$ cat src/rtl/src_cmd_loader_if.sv
// Host-side command bus and register-file write bus of the source command loader.
// The master modport is the host/ALU side, and the slave modport is the loader.
interface src_cmd_loader_if #(
    parameter int ADDR_W = 3,
    parameter int CMD_W  = 3,
    parameter int DATA_W = 8
);
    localparam int WORD_W = 2 + ADDR_W + CMD_W + 2 * DATA_W;

    logic              in_valid;
    logic              in_ready;
    logic [CMD_W-1:0]  in_cmd;
    logic [DATA_W-1:0] in_a;
    logic [DATA_W-1:0] in_b;
    logic              in_cap;
    logic              flush;
    logic              batch_done;
    logic              w;
    logic [WORD_W-1:0] wdata;
    logic              aluop_st;
    logic [ADDR_W:0]   batch_len;
    logic              busy;

    modport master (
        output in_valid, in_cmd, in_a, in_b, in_cap, flush, batch_done,
        input  in_ready, w, wdata, aluop_st, batch_len, busy
    );

    modport slave (
        input  in_valid, in_cmd, in_a, in_b, in_cap, flush, batch_done,
        output in_ready, w, wdata, aluop_st, batch_len, busy
    );
endinterface

$ cat src/rtl/src_cmd_loader.sv
// Packs host ALU commands into 24-bit source register file entries. It writes one full
// batch of DEPTH entries, pads the unused tail, starts the ALU sweep and waits for it to finish.
module src_cmd_loader #(
    parameter int DEPTH  = 8,
    parameter int ADDR_W = 3,
    parameter int CMD_W  = 3,
    parameter int DATA_W = 8
) (
    input  logic                clk,
    input  logic                rst,
    src_cmd_loader_if.slave     bus
);
    localparam int WORD_W = 2 + ADDR_W + CMD_W + 2 * DATA_W;
    localparam logic [ADDR_W-1:0] LAST_ADDR = ADDR_W'(DEPTH - 1);

    localparam logic [1:0] LOAD  = 2'd0;
    localparam logic [1:0] PAD   = 2'd1;
    localparam logic [1:0] ISSUE = 2'd2;
    localparam logic [1:0] WAIT  = 2'd3;

    logic [1:0]        state_q,     state_d;
    logic [ADDR_W-1:0] wr_addr_q,   wr_addr_d;
    logic [ADDR_W:0]   count_q,     count_d;
    logic              w_q,         w_d;
    logic [WORD_W-1:0] wdata_q,     wdata_d;
    logic              aluop_st_q,  aluop_st_d;
    logic [ADDR_W:0]   batch_len_q, batch_len_d;
    logic              busy_q,      busy_d;

    logic              accept;
    logic [ADDR_W-1:0] addr_after;
    logic [ADDR_W:0]   count_after;

    assign bus.in_ready  = (state_q == LOAD) & ~rst;
    assign bus.w         = w_q;
    assign bus.wdata     = wdata_q;
    assign bus.aluop_st  = aluop_st_q;
    assign bus.batch_len = batch_len_q;
    assign bus.busy      = busy_q;

    assign accept      = bus.in_valid & bus.in_ready;
    assign addr_after  = wr_addr_q + ADDR_W'(accept);
    assign count_after = count_q + (ADDR_W + 1)'(accept);

    always_comb begin
        state_d     = state_q;
        wr_addr_d   = wr_addr_q;
        count_d     = count_q;
        w_d         = 1'b0;
        wdata_d     = wdata_q;
        aluop_st_d  = 1'b0;
        batch_len_d = batch_len_q;

        case (state_q)
            LOAD: begin
                if (accept) begin
                    w_d       = 1'b1;
                    wdata_d   = {1'b1, bus.in_cap, wr_addr_q, bus.in_cmd, bus.in_a, bus.in_b};
                    count_d   = count_after;
                    // The address sticks at the last entry and returns to 0 only on re-entering LOAD.
                    wr_addr_d = (wr_addr_q == LAST_ADDR) ? wr_addr_q : addr_after;
                end
                if (accept && wr_addr_q == LAST_ADDR) begin
                    state_d = ISSUE;
                end else if (bus.flush && count_after != '0) begin
                    state_d = (addr_after != '0) ? PAD : ISSUE;
                end
            end
            PAD: begin
                w_d     = 1'b1;
                wdata_d = {2'b00, wr_addr_q, {(CMD_W + 2 * DATA_W){1'b0}}};
                if (wr_addr_q == LAST_ADDR) begin
                    state_d = ISSUE;
                end else begin
                    wr_addr_d = wr_addr_q + 1'b1;
                end
            end
            ISSUE: begin
                aluop_st_d  = 1'b1;
                batch_len_d = count_q;
                state_d     = WAIT;
            end
            default: begin
                if (bus.batch_done) begin
                    state_d   = LOAD;
                    wr_addr_d = '0;
                    count_d   = '0;
                end
            end
        endcase

        busy_d = (state_d != LOAD);
    end

    always_ff @(posedge clk) begin
        if (rst) begin
            state_q     <= LOAD;
            wr_addr_q   <= '0;
            count_q     <= '0;
            w_q         <= 1'b0;
            wdata_q     <= '0;
            aluop_st_q  <= 1'b0;
            batch_len_q <= '0;
            busy_q      <= 1'b0;
        end else begin
            state_q     <= state_d;
            wr_addr_q   <= wr_addr_d;
            count_q     <= count_d;
            w_q         <= w_d;
            wdata_q     <= wdata_d;
            aluop_st_q  <= aluop_st_d;
            batch_len_q <= batch_len_d;
            busy_q      <= busy_d;
        end
    end
endmodule

$ cat src/flat_wrapper.sv
// flat-port wrapper written by rule: the top's interface ports become plain ports
module src_cmd_loader_flat 
#(
    parameter int DEPTH  = 8,
    parameter int ADDR_W = 3,
    parameter int CMD_W  = 3,
    parameter int DATA_W = 8
)
  (clk, rst, bus_in_valid, bus_in_cmd, bus_in_a, bus_in_b, bus_in_cap, bus_flush, bus_batch_done, bus_in_ready, bus_w, bus_wdata, bus_aluop_st, bus_batch_len, bus_busy);
  src_cmd_loader_if #(.ADDR_W(ADDR_W), .CMD_W(CMD_W), .DATA_W(DATA_W)) bus_i ();
  input  logic clk;
  input  logic rst;
  input wire logic [$bits(bus_i.in_valid)-1:0] bus_in_valid;
  input wire logic [$bits(bus_i.in_cmd)-1:0] bus_in_cmd;
  input wire logic [$bits(bus_i.in_a)-1:0] bus_in_a;
  input wire logic [$bits(bus_i.in_b)-1:0] bus_in_b;
  input wire logic [$bits(bus_i.in_cap)-1:0] bus_in_cap;
  input wire logic [$bits(bus_i.flush)-1:0] bus_flush;
  input wire logic [$bits(bus_i.batch_done)-1:0] bus_batch_done;
  output wire logic [$bits(bus_i.in_ready)-1:0] bus_in_ready;
  output wire logic [$bits(bus_i.w)-1:0] bus_w;
  output wire logic [$bits(bus_i.wdata)-1:0] bus_wdata;
  output wire logic [$bits(bus_i.aluop_st)-1:0] bus_aluop_st;
  output wire logic [$bits(bus_i.batch_len)-1:0] bus_batch_len;
  output wire logic [$bits(bus_i.busy)-1:0] bus_busy;
  assign bus_i.in_valid = bus_in_valid;
  assign bus_i.in_cmd = bus_in_cmd;
  assign bus_i.in_a = bus_in_a;
  assign bus_i.in_b = bus_in_b;
  assign bus_i.in_cap = bus_in_cap;
  assign bus_i.flush = bus_flush;
  assign bus_i.batch_done = bus_batch_done;
  assign bus_in_ready = bus_i.in_ready;
  assign bus_w = bus_i.w;
  assign bus_wdata = bus_i.wdata;
  assign bus_aluop_st = bus_i.aluop_st;
  assign bus_batch_len = bus_i.batch_len;
  assign bus_busy = bus_i.busy;
  src_cmd_loader #(.DEPTH(DEPTH), .ADDR_W(ADDR_W), .CMD_W(CMD_W), .DATA_W(DATA_W)) u_core (.clk(clk), .rst(rst), .bus(bus_i));
endmodule
$ cat config.mk
export PLATFORM = ihp-sg13g2
export DESIGN_NAME = src_cmd_loader_flat
export DESIGN_NICKNAME = d
export VERILOG_FILES = /design/src/rtl/src_cmd_loader_if.sv /design/src/rtl/src_cmd_loader.sv /design/src/flat_wrapper.sv
export SDC_FILE = /design/constraint.sdc
export NUM_CORES = 1
export LEC_CHECK = 0
export ABC_AREA = 1
export BUFFER_PORTS_ARGS = -buffer_cell sg13g2_buf_2
export CAP_MARGIN = 20
export CELL_PAD_IN_SITES_DETAIL_PLACEMENT = 2
export CELL_PAD_IN_SITES_GLOBAL_PLACEMENT = 2
export CORE_ASPECT_RATIO = 0.8
export CORE_MARGIN = 30
export CORE_UTILIZATION = 36
export DETAILED_ROUTE_END_ITERATION = 8
export PLACE_DENSITY_LB_ADDON = 0.05
export SLEW_MARGIN = 20
export SYNTH_ARGS = -nofsm -noshare
export SYNTH_HDL_FRONTEND = slang
export SYNTH_SLANG_ARGS = --single-unit
$ cat constraint.sdc
create_clock -name clk -period 2.8 [get_ports clk]
set_clock_uncertainty 0.1 [all_clocks]
set_input_delay 0.14 -clock clk [delete_from_list [all_inputs] [get_ports clk]]
set_output_delay 0.14 -clock clk [all_outputs]
set_load 0.01 [all_outputs]
Word-level counts from Yosys, hierarchy flattened
Index checks and enable logic that the tools add are counted.
Operators by class
  $add $sub $neg: 3
  equality and inequality tests: 6
  multiplexer cells: 19
  bitwise operators: 5
  reductions and logical operators: 13
Operator list (number)
  24-bit case mux with 2 select lines: 1
  24-bit two-way mux: 1
  3-bit two-way mux: 4
  2-bit two-way mux: 5
  3-bit case mux with 3 select lines: 1
  4-bit two-way mux: 2
  4-bit case mux with 2 select lines: 1
  2-bit case mux with 3 select lines: 1
  2-bit nonzero test: 3
  3-bit nonzero test: 2
  5-bit AND reduction: 1
  4-bit by 1-bit adder with 4-bit output: 1
  2-bit inequality test (second input constant): 2
  4-bit nonzero test: 1
  3-bit by 1-bit adder with 3-bit output: 1
  3-bit by 1-bit adder with 3-bit output (second input constant): 1
  3-bit equality test (second input constant): 1
  1-bit inverter: 3
  3-bit AND reduction: 1
  1-bit bitwise AND: 2
  2-bit by 1-bit equality test with 1-bit output (second input constant): 1
  2-bit equality test (second input constant): 1
  1-bit logical AND: 2
  2-bit zero test: 1
  other kinds (5): 6
Storage, ports and cells
  flip-flop bits (word level): 40
  bits of input ports: 25
  output and inout bits: 32
  logic and storage cells: 54

Logic depth before layout (Yosys ltp)
  depth in word-level cells: 10
  gate-level depth with buffers: 16
  gate-level depth less buffers: 15

Worst setup path after synthesis
Ideal clock, no wire load.
  kind: reg-to-reg
  from: register u_core.state_q[0]
  to: register u_core.busy_q, in the netlist u_core.bus.busy
  setup time: 0.118 ns
  arrival: 1.137 ns
  required time: 2.582 ns
  slack: 1.445 ns
  stages on the path, launching flop included: 15
  path buffers: 1
  period minus slack after synthesis: 1.355 ns
  cell sequence: dfrbpq_1 -> buf_8 -> nor3_2 -> nand2_2 -> inv_4 -> nand2_2 -> xnor2_1 -> nand3_1 -> nand3_1 -> nand2_1 -> nand2_2 -> nand2_2 -> nand2_2 -> nand2_2 -> nand2_2
Between the ends
  cells in the longest elaborated chain, start to end: 10
  elaborated cells on any way between the ends: 18
  those cells by class: 2 x add/sub; 2 x eq/ne; 6 x mux; 2 x bitwise; 6 x reduce/logical
Ends and longest elaborated chain
  start: declaration: line src_cmd_loader.sv:21  | logic [1:0] state_q, state_d;
  start signal: assignment: line src_cmd_loader.sv:106  | state_q <= state_d;
  2-bit zero test (*): line src_cmd_loader.sv:34  | assign bus.in_ready = (state_q == LOAD) & ~rst;
  1-bit bitwise AND (*): line src_cmd_loader.sv:34
  net bus_in_ready: line flat_wrapper.sv:20  | output wire logic [$bits(bus_i.in_ready)-1:0] bus_in_ready;
  1-bit bitwise AND (*): line src_cmd_loader.sv:41  | assign accept = bus.in_valid & bus.in_ready;
  4-bit by 1-bit adder with 4-bit output or 3-bit by 1-bit adder with 3-bit output (tied branches): line src_cmd_loader.sv:43, src_cmd_loader.sv:42
  4-bit nonzero test or 3-bit nonzero test (tied branches): line src_cmd_loader.sv:65, src_cmd_loader.sv:66
  1-bit logical AND or 2-bit two-way mux (tied branches): line src_cmd_loader.sv:65, src_cmd_loader.sv:66
  2-bit two-way mux: line src_cmd_loader.sv:65  | end else if (bus.flush && count_after != '0) begin
  2-bit two-way mux (*): line src_cmd_loader.sv:63  | if (accept && wr_addr_q == LAST_ADDR) begin
  2-bit case mux with 3 select lines (*): line src_cmd_loader.sv:54  | case (state_q)
  2-bit nonzero test (*): line src_cmd_loader.sv:92  | busy_d = (state_d != LOAD);
  end signal: assignment: line src_cmd_loader.sv:113  | busy_q <= busy_d;
  end: declaration: line src_cmd_loader.sv:28  | logic busy_q, busy_d;
The timed path passes the listed nets; every way through them passes the cells marked *.
A chain may end at the register's enable or synchronous reset.

Final worst setup path
  from: input port rst
  to: register u_core.busy_q, in the netlist u_core.bus.busy
Between the ends
  cells in the longest elaborated chain, start to end: 10
  elaborated cells on any way between the ends: 14
  those cells by class: 2 x add/sub; 4 x mux; 3 x bitwise; 5 x reduce/logical
Ends and longest elaborated chain
  start: declaration: line flat_wrapper.sv:12  | input logic rst;
  1-bit inverter: line src_cmd_loader.sv:34
  1-bit bitwise AND: line src_cmd_loader.sv:34
  1-bit bitwise AND: line src_cmd_loader.sv:41
  4-bit by 1-bit adder with 4-bit output or 3-bit by 1-bit adder with 3-bit output (tied branches): line src_cmd_loader.sv:43, src_cmd_loader.sv:42
  4-bit nonzero test or 3-bit nonzero test (tied branches): line src_cmd_loader.sv:65, src_cmd_loader.sv:66
  1-bit logical AND or 2-bit two-way mux (tied branches): line src_cmd_loader.sv:65, src_cmd_loader.sv:66
  2-bit two-way mux: line src_cmd_loader.sv:65
  2-bit two-way mux: line src_cmd_loader.sv:63
  2-bit case mux with 3 select lines: line src_cmd_loader.sv:54
  2-bit nonzero test: line src_cmd_loader.sv:92
Several ways; a longest one is shown, not always the timed one.

==> flow_summary.yaml <==
detailed_routing:
  drt_wl_total_microns: 8687
  drtIter0Drc: 85
  num_vias: 1689
  drt-metal2-wl_microns: 5340
  routedWlPerCell_microns: 26.65
  dr.pass1.iters: 4
  via_per_inst: 5.181
  metal4_length_microns: 30
  wl_metal3_microns: 3297
  drcViolationCount: 0
  antenna_left: 0
sta:
  setup_viol: 0
  hold_ws_ns: 0.01730
  relSlewSlack_pct: 87.85
  slew_violations: 0
  rsz0062_at_grt: "false"
  finalHoldViolations: 0
  drv_fanout: 0
  tns_ns: 0
  clock.fmax_mhz: 575.0
  period_needed_ns: 1.739
  fin_crit_sh_pct: 62.11
  worst_pin_slew_ns: 0.3046
logic_synthesis:
  ys_types: 23
  synth_top_flop_cell: "dfrbpq_1"
  synth_commonest_cells: "dfrbpq_1, nor2_1, nand2_1, a22oi_1, inv_1"
  syn_area_sq_um: 3391
  synth.most_common_cell: "dfrbpq_1"
  synth-seq-cells: 40
  ys.warnings.count: 1
  syn_inst: 202
  synth_area_leaders: "dfrbpq_1, nor2_1, a22oi_1"
  yosysTopAreaCellShare_pct: 57.80
  ys_seq_area_share_pct: 57.80
  syn_avg_cell_area_sq_um: 16.79
  synth_top_area_cell: "dfrbpq_1"
clock_network:
  cts_buffers: 9
  cts.sinks: 40
  postCtsSetupBuffers: 0
  cts.reportedPaths.clkPinSlew_ns: 0.04
  clock_latency_ns: 0.24
  htree_levels: 3
  cts_tree: "built"
  root_buffer: "buf_4"
  clockBufferDepth: 2
  cts_resized: 0
finish:
  nets: 353
  diodes: 0
  final_area_sq_um: 4598
  area_delta_synth_final_pct: 35.58
  drive_gt1_share_pct: 25.77
placement:
  post_dp_cell_area_sq_um: 4173
  dp_hpwl_microns: 6702
  globalplace.congestion: 0.5059
  portBuffers: 56
die:
  tap_cells: 0
  rows: 22
  dieArea_sq_um: 24740
  die_w_microns: 168.5
  ioPinCount: 57
  floorplan.initialDensity_pct: 37.76
  coreArea_sq_um: 8981
  die_h_microns: 146.8
worst_setup_path:
  r2r_cells: 14
  crit_path_end_kind: "flop"
  crit_required_ns: 2.82
  rrSetupSlack_ns: 1.22
  slowest_stage: "dlygate4sd3_1"
  rr_startpoint: "u_core.state_q[0]"
  r2r-end: "u_core.bus.busy"
  crit_chain: "dlygate4sd3_1 -> buf_2 -> inv_1 -> nand4_1 -> nor2_2 -> nand2_1 -> nand2_2 -> nand2_2 -> nand2_2 -> nand3_1 -> nand2_1 -> nand2_2 -> nand2_2 -> nand2_2 -> nand2_2 -> nand2_2"
  max_stage_delay_ns: 0.36
  crit_fanout: 8
  criticalPathCategory: "in -> reg"
  cp.arrival_ns: 1.76
  cpMostUsedCell: "nand2_2"
  worst_setup_path_start_kind: "input pin"
status:
  status: "finished, final reports clean"
global_route:
  gr-total-overflow: 0
  grt_first_pass_wirelength_microns: 13360
  grt_pass1_vias: 1891
  grt_usage_pct: 4.953
  antenna_found_initial: 0
  grt_max_degree: 9
power_and_ir_drop:
  peakVddDrop_v: 0.003928
  design_power_total_mw: 1.714
  power_density_nw_per_um2: 372.8
  p_leak_nw: 292.0
worst_hold_path:
  whs_endpoint: "u_core.bus.wdata[9]"
  hold_start: "bus_in_a[1]"
  hold_depth: 3
  min_path_type: "in -> reg"
job:
  drv_cap: 0
stage by stage:
stage	setup WS [ns]	utilization [%]	cells
after floorplan	1.445	-	241
after global placement	1.300	46.46	299
after detailed placement	1.186	46.46	299
after CTS	1.046	51.19	326
after global routing	0.9275	51.19	326
final	1.061	51.19	326
layout by cell type, fill, tap and decap left out, types with 4 or more instances in the layout:
cell type | synthesis | layout
a21oi_1 | 15 | 15
a22oi_1 | 20 | 20
buf_1 | 7 | 11
buf_2 | 0 | 56
buf_4 | 1 | 9
dfrbpq_1 | 40 | 40
dlygate4sd3_1 | 0 | 18
inv_1 | 17 | 17
nand2_1 | 22 | 22
nand2_2 | 11 | 11
nand3_1 | 5 | 5
nor2_1 | 32 | 32
nor2_2 | 5 | 5
nor3_1 | 4 | 4
o21ai_1 | 9 | 9
tiehi | 1 | 40
layout make-up:
cell class                      instances  area [sq um]
Inverter                               18         103.4
Timing Repair Buffer                   85         881.8
Sequential cell                        40          1960
Tie cell                               40         290.3
Fill cell                             582          4384
Multi-Input combinational cell        134          1232
Clock buffer                            9         130.6
metal layers:
layer,track usage [%],part of all wire (%),up-vias
Metal1,-,-,919
Metal2,13.42,61,763
Metal3,7.120,38,5
Metal4,0,0.35,2
Metal5,0,0.22,-
what timing repair did:
item / CTS / global route
endpoints found under the hold margin: 21 / 0
hold buffers: 18 / 0
endpoints found under the setup margin: 0 / 0
kinds of logic (layout without fill, tap and decap cells):
| group | Yosys count | in the layout | share of synthesized area (%) |
|---|---|---|---|
| and+or+nand+nor | 85 | 85 | 21.35 |
| AOI/OAI and AO/OA | 46 | 46 | 13.68 |
| buffers and inverters | 27 | 112 | 5.673 |
| DFF | 40 | 40 | 57.80 |
| other | 1 | 40 | 0.2141 |
| xor gates and xnor gates | 3 | 3 | 1.284 |
how the worst max path moves through the flow:
stage | start | endpoint | slack, ns | depth (start not counted)
after global placement | u_core.state_q[0] | u_core.bus.busy | 1.30 | 12
after detailed placement | rst | u_core.bus.busy | 1.19 | 15
after CTS | rst | u_core.bus.busy | 1.05 | 16
after floorplan | u_core.state_q[0] | u_core.bus.busy | 1.45 | 14
final | rst | u_core.bus.busy | 1.06 | 16
after global routing | rst | u_core.state_q[1] | 0.93 | 15
where the power goes:
group	total [mW]	internal, mW	switching, mW
Clock	0.252	0.118	0.134
Sequential	1.01	0.947	0.0592
Combinational	0.455	0.178	0.278
Total	1.71	1.24	0.471
flip-flops by register name (all words and copies together), names as in the netlist:
signal	flops
u_core.bus.batch_len	4
u_core.wr_addr_q	3
u_core.bus.busy	1
u_core.state_q	2
u_core.bus.wdata	24
u_core.count_q	4
u_core.bus.w	1
u_core.bus.aluop_st	1
worst max-delay path: cells and delay by family:
family | cells | cell delay [ns]
AND/OR/NAND/NOR | 13 | 1.00
buffers and inverters | 3 | 0.62
Note: power is estimated with default switching activity, not from simulation.
